`config.mk`:
```
export PLATFORM = asap7
export DESIGN_NAME = mult_div_unit
export DESIGN_NICKNAME = d
export VERILOG_FILES = /design/src/rtl/mult_div_unit.sv
export SDC_FILE = /design/constraint.sdc
export NUM_CORES = 1
export LEC_CHECK = 0
export ABC_CLOCK_PERIOD_IN_PS = 1260
export BUFFER_PORTS_ARGS = -buffer_cell BUFx2_ASAP7_75t_R
export CAP_MARGIN = 20
export CORE_MARGIN = 1.5
export CORE_UTILIZATION = 60
export CORNER = BC
export DETAILED_ROUTE_END_ITERATION = 6
export PLACE_DENSITY = 0.81
export SYNTH_ARGS = -nofsm -noshare
export SYNTH_HDL_FRONTEND = slang
export SYNTH_SLANG_ARGS = --single-unit
export TNS_END_PERCENT = 1
```
`constraint.sdc`:
```
# times in ps, capacitances in fF
create_clock -name clk -period 1260 [get_ports clk]
set_clock_uncertainty 10 [all_clocks]
set_input_delay 378 -clock clk [delete_from_list [all_inputs] [get_ports clk]]
set_output_delay 378 -clock clk [all_outputs]
set_load 2 [all_outputs]
```
`src/rtl/mult_div_unit.sv`:
```
// mult_div_unit: iterative shift-add multiplier / restoring divider driving the HI and LO registers.
// Define MULT_FAST_EN to finish MULT/MULTU in one cycle on a combinational 2*WIDTH multiplier.
module mult_div_unit #(
   parameter int WIDTH = 32
) (
   input  logic             clk,
   input  logic             reset,
   input  logic             start,
   input  logic [1:0]       op,
   input  logic [WIDTH-1:0] A,
   input  logic [WIDTH-1:0] B,
   output logic             busy,
   output logic             done,
   output logic             div_zero,
   output logic [WIDTH-1:0] hi_out,
   output logic [WIDTH-1:0] lo_out
);

   localparam int CW = (WIDTH > 1) ? $clog2(WIDTH) : 1;
   localparam logic [CW-1:0] LAST = CW'(WIDTH - 1);

   typedef enum logic [1:0] {
      IDLE,
      RUN,
      FIN
   } state_t;

   state_t           state_q, state_d;
   logic [CW-1:0]    cnt_q, cnt_d;
   logic             isDiv_q, isDiv_d;
   logic             negRes_q, negRes_d;
   logic             negRem_q, negRem_d;
   logic             bZero_q, bZero_d;
   logic [WIDTH-1:0] aRaw_q, aRaw_d;
   logic [WIDTH-1:0] opnd_q, opnd_d;
   logic [WIDTH-1:0] accHi_q, accHi_d;
   logic [WIDTH-1:0] accLo_q, accLo_d;
   logic [WIDTH-1:0] hi_q, hi_d;
   logic [WIDTH-1:0] lo_q, lo_d;
   logic             divZero_q, divZero_d;

   logic             signedOp, aNeg, bNeg;
   logic [WIDTH-1:0] aMag, bMag;

   logic [WIDTH:0]     mulSum, remShift, divDiff;
   logic               divFits;
   logic [WIDTH-1:0]   stepHi, stepLo;
   logic [2*WIDTH-1:0] prodMag, prodRes;
   logic [WIDTH-1:0]   quoRes, remRes;

   // Signed ops iterate on magnitudes; the result signs are captured at launch.
   always_comb begin
      signedOp = ~op[0];
      aNeg     = signedOp & A[WIDTH-1];
      bNeg     = signedOp & B[WIDTH-1];
      aMag     = aNeg ? -A : A;
      bMag     = bNeg ? -B : B;
   end

   // One iteration: multiply keeps {carry,HI,LO} shifting right, divide keeps {rem,quo} shifting left.
   always_comb begin
      mulSum   = {1'b0, accHi_q} + (accLo_q[0] ? {1'b0, opnd_q} : '0);
      remShift = {accHi_q, accLo_q[WIDTH-1]};
      divDiff  = remShift - {1'b0, opnd_q};
      divFits  = ~divDiff[WIDTH];
      if (isDiv_q) begin
         stepHi = divFits ? divDiff[WIDTH-1:0] : remShift[WIDTH-1:0];
         stepLo = {accLo_q[WIDTH-2:0], divFits};
      end else begin
         stepHi = mulSum[WIDTH:1];
         stepLo = {mulSum[0], accLo_q[WIDTH-1:1]};
      end
      prodMag = {stepHi, stepLo};
      prodRes = negRes_q ? -prodMag : prodMag;
      quoRes  = negRes_q ? -stepLo : stepLo;
      remRes  = negRem_q ? -stepHi : stepHi;
   end

`ifdef MULT_FAST_EN
   logic [2*WIDTH-1:0] fastA, fastB, fastProd;

   always_comb begin
      fastA    = op[0] ? {{WIDTH{1'b0}}, A} : {{WIDTH{A[WIDTH-1]}}, A};
      fastB    = op[0] ? {{WIDTH{1'b0}}, B} : {{WIDTH{B[WIDTH-1]}}, B};
      fastProd = fastA * fastB;
   end
`endif

   always_comb begin
      state_d   = state_q;
      cnt_d     = cnt_q;
      isDiv_d   = isDiv_q;
      negRes_d  = negRes_q;
      negRem_d  = negRem_q;
      bZero_d   = bZero_q;
      aRaw_d    = aRaw_q;
      opnd_d    = opnd_q;
      accHi_d   = accHi_q;
      accLo_d   = accLo_q;
      hi_d      = hi_q;
      lo_d      = lo_q;
      divZero_d = 1'b0;

      case (state_q)
         IDLE, FIN: begin
            if (start) begin
               state_d  = RUN;
               cnt_d    = '0;
               isDiv_d  = op[1];
               negRes_d = aNeg ^ bNeg;
               negRem_d = aNeg;
               bZero_d  = (B == '0);
               aRaw_d   = A;
               opnd_d   = op[1] ? bMag : aMag;
               accHi_d  = '0;
               accLo_d  = op[1] ? aMag : bMag;
`ifdef MULT_FAST_EN
               if (!op[1]) begin
                  state_d = FIN;
                  hi_d    = fastProd[2*WIDTH-1:WIDTH];
                  lo_d    = fastProd[WIDTH-1:0];
               end
`endif
            end else begin
               state_d = IDLE;
            end
         end

         RUN: begin
            accHi_d = stepHi;
            accLo_d = stepLo;
            cnt_d   = cnt_q + CW'(1);
            // HI/LO change only on the edge into FIN, from the final iteration's values.
            if (cnt_q == LAST) begin
               state_d = FIN;
               if (!isDiv_q) begin
                  hi_d = prodRes[2*WIDTH-1:WIDTH];
                  lo_d = prodRes[WIDTH-1:0];
               end else if (bZero_q) begin
                  hi_d      = aRaw_q;
                  lo_d      = '1;
                  divZero_d = 1'b1;
               end else begin
                  hi_d = remRes;
                  lo_d = quoRes;
               end
            end
         end

         default: state_d = IDLE;
      endcase
   end

   always_ff @(posedge clk or negedge reset) begin
      if (!reset) begin
         state_q   <= IDLE;
         cnt_q     <= '0;
         isDiv_q   <= 1'b0;
         negRes_q  <= 1'b0;
         negRem_q  <= 1'b0;
         bZero_q   <= 1'b0;
         aRaw_q    <= '0;
         opnd_q    <= '0;
         accHi_q   <= '0;
         accLo_q   <= '0;
         hi_q      <= '0;
         lo_q      <= '0;
         divZero_q <= 1'b0;
      end else begin
         state_q   <= state_d;
         cnt_q     <= cnt_d;
         isDiv_q   <= isDiv_d;
         negRes_q  <= negRes_d;
         negRem_q  <= negRem_d;
         bZero_q   <= bZero_d;
         aRaw_q    <= aRaw_d;
         opnd_q    <= opnd_d;
         accHi_q   <= accHi_d;
         accLo_q   <= accLo_d;
         hi_q      <= hi_d;
         lo_q      <= lo_d;
         divZero_q <= divZero_d;
      end
   end

   assign busy     = (state_q == RUN);
   assign done     = (state_q == FIN);
   assign div_zero = divZero_q;
   assign hi_out   = hi_q;
   assign lo_out   = lo_q;

endmodule

```
== Word-level counts from Yosys, hierarchy flattened ==
Index checks and enable logic that the tools add are counted.
Storage, ports and cells
  flip-flop bits (word level): 204
  latch bits: 0
  memory bits (writable): 0
  bits in read-only memories: 0
  input bits: 69
  output and inout bits: 67
  logic and storage cells: 66
  memories kept: 0
Cells by class
  add/sub/neg operators: 8
  $mul: 0
  divide/modulo/power cells: 0
  $lt $le $gt $ge: 0
  eq/ne operators: 5
  shift-type cells: 0
  multiplexer cells: 28
  bitwise logic cells: 5
  reduce and logical (&&, ||, !) cells: 7
Operators with widths (number)
  $mux W32: 16
  $neg A32 Y32: 4
  $pmux W32 S2: 2
  $mux W64: 1
  $neg A64 Y64: 1
  $add A32 B32 Y33: 1
  $sub A33 B32 Y33: 1
  $logic_not A32 Y1: 1
  $pmux W5 S2: 1
  $reduce_and A2 Y1: 3
  $add A5 B1 Y5 const B: 1
  $eq A5 B5 Y1 const B: 1
  $mux W1: 5
  $mux W5: 1
  $pmux W2 S2: 1
  $and A1 B1 Y1: 2
  $eq A2 B1 Y1 const B: 1
  $eq A2 B2 Y1 const B: 1
  $logic_not A2 Y1: 1
  $mux W2: 1
  $ne A2 B1 Y1 const B: 1
  $ne A2 B2 Y1 const B: 1
  $not A1 Y1: 2
  $reduce_bool A2 Y1: 1
  other kinds (2): 2

== Logic depth before layout (Yosys ltp) ==
Gate-level depths: netlist of the first run.
  word-level depth: 7
  mapped depth: 26
  depth with buffers taken out: 17

== Worst setup path after synthesis of the first run ==
No wires, ideal clock.
  path type: in2reg
  from: input port A[4]
  to: register opnd_q[30]
  arrival time: 765.1 ps
  required time: 1235.3 ps
  setup slack: 470.2 ps
  stages: 15
  path buffers: 0
  path through: OR5x1 -> OR4x1 -> OR5x1 -> OR5x1 -> OR2x2 -> OR3x1 -> OR4x1 -> OR3x1 -> OR3x1 -> OR2x2 -> AND2x2 -> XNOR2x1 -> NAND2x1 -> OA211x2 -> AO21x2
Between the ends
  word-level cells in the longest chain between the ends: 3
Ends and longest elaborated chain
  start: declaration: line 10  | input logic [WIDTH-1:0] A,
  $neg A32 Y32: line 56  | aMag = aNeg ? -A : A;
  $mux W32: line 56
  $mux W32: line 114  | opnd_d = op[1] ? bMag : aMag;
  end signal: assignment: line 177  | opnd_q <= opnd_d;
  end: declaration: line 35  | logic [WIDTH-1:0] opnd_q, opnd_d;
No other way between the ends.
A chain may end at the register's enable or synchronous reset.

== Worst setup path in the final report of the first run ==
  from: input port A[0]
  to: register opnd_q[30]
The elaborated chain is that of the path after synthesis.

==> results of run 1 <==
-- sequential cells by signal (all words and copies together) (netlist names) --
name      count
bZero_q       1
accHi_q      32
state_q       2
aRaw_q       32
negRem_q      1
lo_out       32
cnt_q         5
accLo_q      32
opnd_q       32
hi_out       32
isDiv_q       1
div_zero      1
negRes_q      1
-- per-stage QoR --
stage	hold WS (ps)	worst slack [ps]	cell area, um^2	power [uW]	instances
2_1_floorplan	27.2	470	324	3040	2665
3_3_place_gp	28.2	434	324	3280	2770
3_5_place_dp	28.4	429	324	3310	2770
4_1_cts	28.6	494	329	3520	2791
5_1_grt	29.6	481	329	3650	2791
6_report	28.8	484	329	3580	2791
-- routing by layer --
| layer | global-route usage (%) | vias up | share of wire (%) |
|---|---|---|---|
| M7 | 0.0167 | - | 0 |
| M6 | 0.0184 | 0 | 0 |
| M5 | 3.07 | 2 | 3.3 |
| M4 | 4.85 | 246 | 16 |
| M3 | 31.0 | 2507 | 50 |
| M2 | 32.5 | 14034 | 30 |
| M1 | - | 8889 | - |
-- Yosys cell counts, drive strengths merged, types with 52 or more instances --
cell type	instances
AND2	175
AND3	96
AND4	54
AO21	269
AO221	52
BUF	212
DFFASRHQN	204
INV	153
NAND2	94
NOR2	89
OA21	105
OA211	91
OAI22	64
OR2	99
OR3	110
XNOR2	211
-- worst register-to-register path, delay by kind of cell, from the launching register on --
kind                      cells  stage delay (ps)
AOI/OAI and AO/OA             9              267
xor gates and xnor gates      1               25
buffers and inverters         1               36
DFF                           1               77
and+or+nand+nor               4              206
-- area by class of cell --
class                           instances  area (um^2)
Tie cell                              204         8.92
Tap cell                              168         4.90
Sequential cell                       204         77.3
Fill cell                            2697          190
Multi-Input combinational cell       1892          215
Timing Repair Buffer                  149         11.3
Clock buffer                           20         5.03
Clock inverter                          1        0.146
Inverter                              153         6.75
-- worst min-delay path by stage --
| stage | cells past startpoint | end | slack (ps) | from |
|---|---|---|---|---|
| final | 1 | lo_out[11] | 29 | lo_out[11] |
| after global routing | 1 | lo_out[24] | 30 | lo_out[24] |
| after CTS | 1 | lo_out[13] | 29 | lo_out[13] |
| after detailed placement | 1 | lo_out[6] | 28 | lo_out[6] |
| after global placement | 1 | lo_out[17] | 28 | lo_out[17] |
| after floorplan | 1 | lo_out[10] | 27 | lo_out[10] |
-- power groups by stage --
stage / Sequential, uW / Clock, uW / Combinational, uW
after floorplan: 506 / 0 / 2530
after global placement: 653 / 0 / 2630
after detailed placement: 656 / 0 / 2660
after CTS: 651 / 201 / 2660
after global routing: 664 / 208 / 2780
final: 656 / 202 / 2720
-- cells by family (layout without fill, tap and decap cells) --
| group | count (synthesis) | in the layout | share of synthesized area (%) |
|---|---|---|---|
| AND/OR/NAND/NOR | 812 | 812 | 23.8 |
| AO/OA/AOI/OAI | 782 | 782 | 29.5 |
| buffers and inverters | 365 | 323 | 7.31 |
| XOR/XNOR | 262 | 262 | 13.4 |
| flip-flops | 204 | 204 | 24.5 |
| adder cells (fa/ha/maj) | 36 | 36 | 1.54 |
| other | 1 | 204 | 0.0139 |
==> impl_metrics.yaml, run 1 <==
run_status:
  violations: "slew limit"
  status: "complete, but fails checks"
critical_path:
  critPathBufInv: 1
  crit_path_cell_trace: "BUFx2 > OR5x1 > OR4x1 > OR5x1 > OR5x1 > OR2x2 > OR3x1 > OR4x1 > OR3x1 > OR3x1 > OR2x2 > AND2x2 > XNOR2x1 > NAND2x1 > OA211x2 > AO21x2"
  crit_path_start: "A[0]"
  cpLargestDelayFamily: "simple AND/OR/NAND/NOR gates"
  reg2reg_depth: 15
  crit_path_max_incr_delay_ps: 45
  critical_path_class: "input port to register"
  reg2reg_from: "accHi_q[19]"
  reg2reg_to: "hi_out[15]"
  setup.worst_path.end_class: "register"
  worst-path-max-fanout: 7
  r2r_setup_slack_ps: 621
  cpMaxStageDelayCell: "OR5x1"
  path_depth: 16
  worstPathRequired_ps: 1298
  start_kind: "input port"
  cp_data_arrival_time_ps: 814
  cp-endpoint: "opnd_q[30]"
power_and_ir_drop:
  power.density_nw_per_um2: 10900
  p_int_uw: 1940
  switchingPower_uw: 1630
  pwr-share-seq_pct: 18.3
  power_frac_comb_pct: 76.0
  p_clk_share_pct: 5.6
  ir_drop_mv: 3.52
  p_leak_uw: 0.193
  power.share.switching_pct: 45.7
sta:
  slew_headroom_pct: -27.4
  clock.fmax_mhz: 1290
  worst_pin_slew_ps: 408
  rsz0062_at_grt: "no"
  fin_setup_tns_ps: 0
  finalMaxSlewViolations: 77
  final-setup-viol-count: 0
  finalHoldViolCount: 0
  fin_crit_ps: 776
  fin_crit_sh_pct: 61.6
die:
  core_um2: 519
  die-area_um2: 672
  rows: 84
  ioPinCount: 136
  start_util_pct: 60.8
  die_w_um: 25.9
  die_y_um: 25.9
cells_and_area:
  drive_above_1_share_pct: 38.2
  syn2layout_area_growth_pct: 4.44
  nets: 2688
  fin_util_pct: 63.4
  diodes: 0
  layout_common_cells: "AO21x1 (267), XNOR2x2 (206), DFFASRHQNx1 (204), TIEHIx1 (204), AND2x2 (175)"
  final_common_cell: "AO21x1"
yosys:
  avgSynthCellArea_um2: 0.128
  synth_cell_types: 53
  seq_area_frac_synth_pct: 24.5
  async_flop_share_pct: 100
  synth_warnings: 1
  synth_top_area_share_pct: 24.5
  netlist_area_um2: 315
  ys_ff_latch: 204
  syn_inst: 2462
  synth.largest_area_cell: "DFFASRHQNx1"
  ys_top_cells_by_area: "DFFASRHQNx1 (25%), XNOR2x2 (10%), AO21x1 (7.4%)"
  synth-main-ff-cell: "DFFASRHQNx1"
placement:
  port_buffers: 135
  gp_congestion: 0.633
  hpwlAfterDp_um: 6520
routing:
  wl_m4_um: 1410
  drc: 0
  dr.pass1.iters: 4
  drtIter0Drc: 838
  routedWlPerCell_um: 3.07
  m2Wirelength_um: 2570
  vias: 25678
  vias_per_cell: 9.20
  routed_wl_um: 8560
  wl_m3_um: 4290
  ant_nets: 0
global_routing:
  grt-ovfl-total: 0
  track_usage_pct: 14.7
  grt_pass1_vias: 21860
  grt_max_degree: 134
  grt_pass1_wl_um: 12700
clock_tree:
  clk_latency_ps: 67
  cts_tree: "built"
  clock_sinks: 204
  tritoncts.num_buffers: 13
  ctsHtreeMaxLevel: 1
  cts.clk_slew.worst_paths_ps: 12
  clockBufferDepth: 3
  postCtsSetupRepairBufs: 0
  cts_resized: 0
  cts-root-buf: "BUFx8"
  hold_buffers: 0
hold_path:
  hold_class: "register to register"
run:
  drv_cap: 0
Note: power is estimated with default switching activity, not from simulation.
==> run 2: changes to the inputs <==
Settings changed: ABC_CLOCK_PERIOD_IN_PS 1260 to 711, CORE_UTILIZATION 60 to 57, PLACE_DENSITY 0.81 to 0.8.
Clock period 1260 ps to 711 ps, I/O delays scaled along.
==> run 2 against run 1 <==
The flow now finishes without violations; combinational power rose by 78%; worst hold slack got worse by 0.54 ps; sequential share of layout area about the same; via count is 0.17% lower; first-iteration DRC count up 4.3%; critical path depth did not move; utilization down 2.9 points; clock power grew 63%; largest power group unchanged; sequential power grew 74%.
==> impl_metrics.yaml, run 2 (synthesis results as in run 1) <==
sta:
  worst_pin_slew_ps: 317
  finalHoldViolCount: 0
  final-setup-viol-count: 0
  finalMaxSlewViolations: 0
  slew_headroom_pct: 1.07
  fin_ws_ps: 104
  fin_crit_sh_pct: 85.3
  clock.fmax_mhz: 1650
  fin_crit_ps: 607
  rsz0062_at_grt: "no"
  fin_setup_tns_ps: 0
die:
  rows: 86
  die_w_um: 26.5
  core_um2: 545
  ioPinCount: 136
  die-area_um2: 704
  start_util_pct: 57.8
  die_y_um: 26.5
clock_tree:
  cts-root-buf: "BUFx8"
  ctsHtreeMaxLevel: 1
  tritoncts.num_buffers: 13
  clock_sinks: 204
  cts_tree: "built"
  cts.clk_slew.worst_paths_ps: 13
  hold_buffers: 0
  clockBufferDepth: 3
  clk_latency_ps: 67
  cts_resized: 0
  postCtsSetupRepairBufs: 0
routing:
  routedWlPerCell_um: 3.05
  routed_wl_um: 8550
  drtIter0Drc: 874
  ant_nets: 0
  vias: 25635
  dr.pass1.iters: 6
  vias_per_cell: 9.14
  drc: 0
power_and_ir_drop:
  ir_drop_mv: 6.24
  power.density_nw_per_um2: 19100
  p_leak_uw: 0.193
global_routing:
  grt_pass1_wl_um: 12600
  track_usage_pct: 14.0
  grt-ovfl-total: 0
  grt_pass1_vias: 21928
  grt_max_degree: 125
run_status:
  status: "complete, no violations"
critical_path:
  cp_data_arrival_time_ps: 644
  reg2reg_to: "hi_out[15]"
  critical_path_class: "input port to register"
  reg2reg_from: "accHi_q[6]"
  start_kind: "input port"
  r2r_setup_slack_ps: 109
  setup.worst_path.end_class: "register"
  worstPathRequired_ps: 748
  reg2reg_depth: 16
  worst-path-max-fanout: 7
hold_path:
  hold_class: "register to register"
  holdCritStartpoint: "lo_out[15]"
  whs_endpoint: "lo_out[15]"
  hold_depth: 1
cells_and_area:
  layout_common_cells: "AO21x1 (267), XNOR2x2 (206), DFFASRHQNx1 (204), TIEHIx1 (204), AND2x2 (175)"
  fill_cells: 2778
  drive_above_1_share_pct: 38.5
  final_common_cell: "AO21x1"
  syn2layout_area_growth_pct: 4.65
  seq_area_um2: 77.3
  nets: 2700
  multi_input_area_um2: 215
  diodes: 0
placement:
  gp_congestion: 0.645
  hpwlAfterDp_um: 6530
  dp_slack_ps: 46.5
  port_buffers: 135
run:
  drv_cap: 0
## run 2: worst max path at each step
stage          from           to  cells past startpoint
2_1_floorplan  A[4]   opnd_q[30]                     15
3_3_place_gp   A[0]   opnd_q[30]                     16
3_5_place_dp   A[0]   opnd_q[30]                     16
4_1_cts        A[0]  accLo_q[30]                     16
5_1_grt        A[0]  accLo_q[30]                     16
6_report       A[0]  accLo_q[30]                     16
## run 2: layout make-up
| type | count | area share, % |
|---|---|---|
| Clock buffer | 15 | 1.22 |
| Clock inverter | 5 | 0.141 |
| Inverter | 153 | 2.04 |
| Multi-Input combinational cell | 1892 | 65.2 |
| Sequential cell | 204 | 23.4 |
| Tap cell | 172 | 1.52 |
| Tie cell | 204 | 2.70 |
| Timing Repair Buffer | 161 | 3.78 |
## run 2: where the power goes
| part | internal [uW] | switching [uW] | total, uW | leakage (uW) |
|---|---|---|---|---|
| Clock | 164 | 165 | 329 | 0.00435 |
| Combinational | 2500 | 2330 | 4830 | 0.166 |
| Sequential | 735 | 407 | 1140 | 0.0233 |
## run 2: through the flow
stage	cell area (um^2)	hold slack [ps]	std cells	utilization, %	power (uW)
CTS	330	28.5	2806	60.5	6210
global route	330	29.2	2806	60.5	6440
detailed placement	326	28.4	2786	59.7	5880
global placement	326	28.2	2786	59.7	5830
finish	330	28.3	2806	60.5	6300
floorplan	324	27.2	2665	-	5380
## run 2: critical path, cell delays in order
cell and delay [ps]:
BUFx2 17, OR5x1 40, OR4x1 38, OR5x1 44
OR5x1 39, OR2x2 22, OR3x1 29, OR4x1 41
OR3x1 32, OR3x1 27, OR2x2 21, AND2x2 16
XNOR2x1 19, NAND2x1 9, OA21x2 19, AO21x1 14
## run 2: metal layers
layer	wire length, um	vias to the layer above	global-route usage (%)
M5	279	13	2.81
M7	0	-	0
M3	4240	2416	29.1
M1	-	8912	-
M2	2650	14056	32.0
M6	28	0	0.202
M4	1360	238	3.93
==> run 3: changes to the inputs <==
Settings changed: PLACE_DENSITY 0.8 to 0.85.
==> run 3 against run 2 <==
Sequential power hardly changed; clock-buffer cell count rose by 2; wire length shrank 0.79%.
==> impl_metrics.yaml, run 3 (synthesis results as in run 1) <==
run_status:
  status: "complete, no violations"
clock_tree:
  tritoncts.num_buffers: 12
  postCtsSetupRepairBufs: 0
  clk_latency_ps: 65
  cts-root-buf: "BUFx8"
  clockBufferDepth: 3
  hold_buffers: 0
  cts_tree: "built"
  cts.clk_slew.worst_paths_ps: 15
  ctsHtreeMaxLevel: 1
  cts_resized: 0
  clock_sinks: 204
critical_path:
  reg2reg_depth: 16
  worstPathRequired_ps: 745
  r2r_setup_slack_ps: 105
  reg2reg_to: "hi_out[25]"
  path_depth: 16
  crit_path_max_incr_delay_ps: 81
  setup.worst_path.end_class: "register"
  critPathBufInv: 2
  crit_path_cell_trace: "INVx1 > OA211x2 > OA211x2 > OR3x1 > OA21x2 > OR2x2 > AOI221x1 > BUFx3 > OA211x2 > AO221x1 > AND4x1 > AND4x1 > AO31x2 > XNOR2x2 > OA211x2 > AOI221x1"
  cp-endpoint: "hi_out[25]"
  reg2reg_from: "accHi_q[6]"
  worst-path-max-fanout: 20
  cp_data_arrival_time_ps: 640
  cpLargestDelayFamily: "compound AO/OA/AOI/OAI gates"
  start_kind: "register"
  cpMaxStageDelayCell: "DFFASRHQNx1"
  cpMostUsedCell: "OA211x2"
  critical_path_class: "register to register"
  crit_path_start: "accHi_q[6]"
sta:
  fin_setup_tns_ps: 0
  finalHoldViolCount: 0
  slew_headroom_pct: 2.85
  hold_ws_ps: 28.8
  finalMaxSlewViolations: 0
  clock.fmax_mhz: 1650
  final-setup-viol-count: 0
  worst_pin_slew_ps: 311
  rsz0062_at_grt: "no"
  fin_crit_sh_pct: 85.2
  fin_crit_ps: 606
routing:
  drtIter0Drc: 856
  vias: 25745
  routed_wl_um: 8490
  ant_nets: 0
  vias_per_cell: 9.17
  drc: 0
  dr.pass1.iters: 4
  routedWlPerCell_um: 3.02
cells_and_area:
  layout_common_cells: "AO21x1 (267), XNOR2x2 (206), DFFASRHQNx1 (204), TIEHIx1 (204), AND2x2 (175)"
  final_common_cell: "AO21x1"
  fin_util_pct: 60.6
  drive_above_1_share_pct: 38.5
  diodes: 0
  nets: 2701
  syn2layout_area_growth_pct: 4.86
  instances_no_fill: 2808
die:
  die_y_um: 26.5
  die_w_um: 26.5
  rows: 86
  die-area_um2: 704
  start_util_pct: 57.8
  core_um2: 545
  ioPinCount: 136
placement:
  hpwlAfterDp_um: 6490
  port_buffers: 135
  gp_congestion: 0.638
  place_inst: 2786
power_and_ir_drop:
  power_frac_comb_pct: 76.5
  switchingPower_uw: 2910
  ir_drop_mv: 5.14
  power_uw: 6330
  p_int_uw: 3420
  power.share.switching_pct: 46.0
  p_leak_uw: 0.195
  p_clk_share_pct: 5.5
  power.density_nw_per_um2: 19100
  pwr-share-seq_pct: 18.0
global_routing:
  grt_max_degree: 125
  grt_pass1_vias: 22049
  track_usage_pct: 13.9
  grt_pass1_wl_um: 12600
  grt-ovfl-total: 0
run:
  drv_cap: 0
hold_path:
  hold_class: "register to register"
## run 3: changes by cell type in the layout (fill, tap and decap cells not counted), sizes merged
cell  change
INV       -2
BUF       +4
## run 3: final cells by class
type	instances	area [um^2]
tie	204	8.92
tap	172	5.02
inverter	153	6.75
clock buffer	17	4.61
sequential	204	77.3
clock inverter	3	0.262
fill	2603	215
multi-input combinational	1892	215
timing repair buffer	163	12.8
## run 3: worst min path at each step
| stage | from | end | slack [ps] | cells after the start |
|---|---|---|---|---|
| after floorplan | lo_out[10] | lo_out[10] | 27 | 1 |
| after global placement | lo_out[10] | lo_out[10] | 28 | 1 |
| after detailed placement | lo_out[24] | lo_out[24] | 28 | 1 |
| after CTS | lo_out[10] | lo_out[10] | 29 | 1 |
| after global routing | lo_out[17] | lo_out[17] | 29 | 1 |
| final | lo_out[10] | lo_out[10] | 29 | 1 |
## run 3: worst register-to-register path, stage delays in order, from the launching register on
cell and delay, ps:
DFFASRHQNx1 81, INVx1 32, OA211x2 33, OA211x2 24
OR3x1 26, OA21x2 24, OR2x2 23, AOI221x1 49
BUFx3 46, OA211x2 36, AO221x1 42, AND4x1 48
AND4x1 35, AO31x2 19, XNOR2x2 25, OA211x2 23
AOI221x1 11
## run 3: stage by stage
| step | cell area (um^2) | worst slack [ps] |
|---|---|---|
| 4_1_cts | 330 | 114 |
| 2_1_floorplan | 324 | 85.9 |
| 5_1_grt | 331 | 97.1 |
| 6_report | 331 | 105 |
| 3_5_place_dp | 325 | 50.6 |
| 3_3_place_gp | 325 | 54.3 |
## run 3: power groups by stage
| stage | Sequential, uW | Clock (uW) | Combinational (uW) |
|---|---|---|---|
| after CTS | 1130 | 343 | 4740 |
| final | 1140 | 345 | 4840 |
| after detailed placement | 1140 | 0 | 4730 |
| after global placement | 1130 | 0 | 4680 |
| after global routing | 1150 | 356 | 4940 |
| after floorplan | 898 | 0 | 4490 |
## run 3: routing by layer
metal	routed length, um	vias to the layer above	track usage, %
M1	-	8915	-
M2	2520	13935	30.9
M3	4150	2621	28.6
M4	1450	264	4.54
M5	344	8	3.57
M6	16	2	0.132
M7	1	-	0.0159
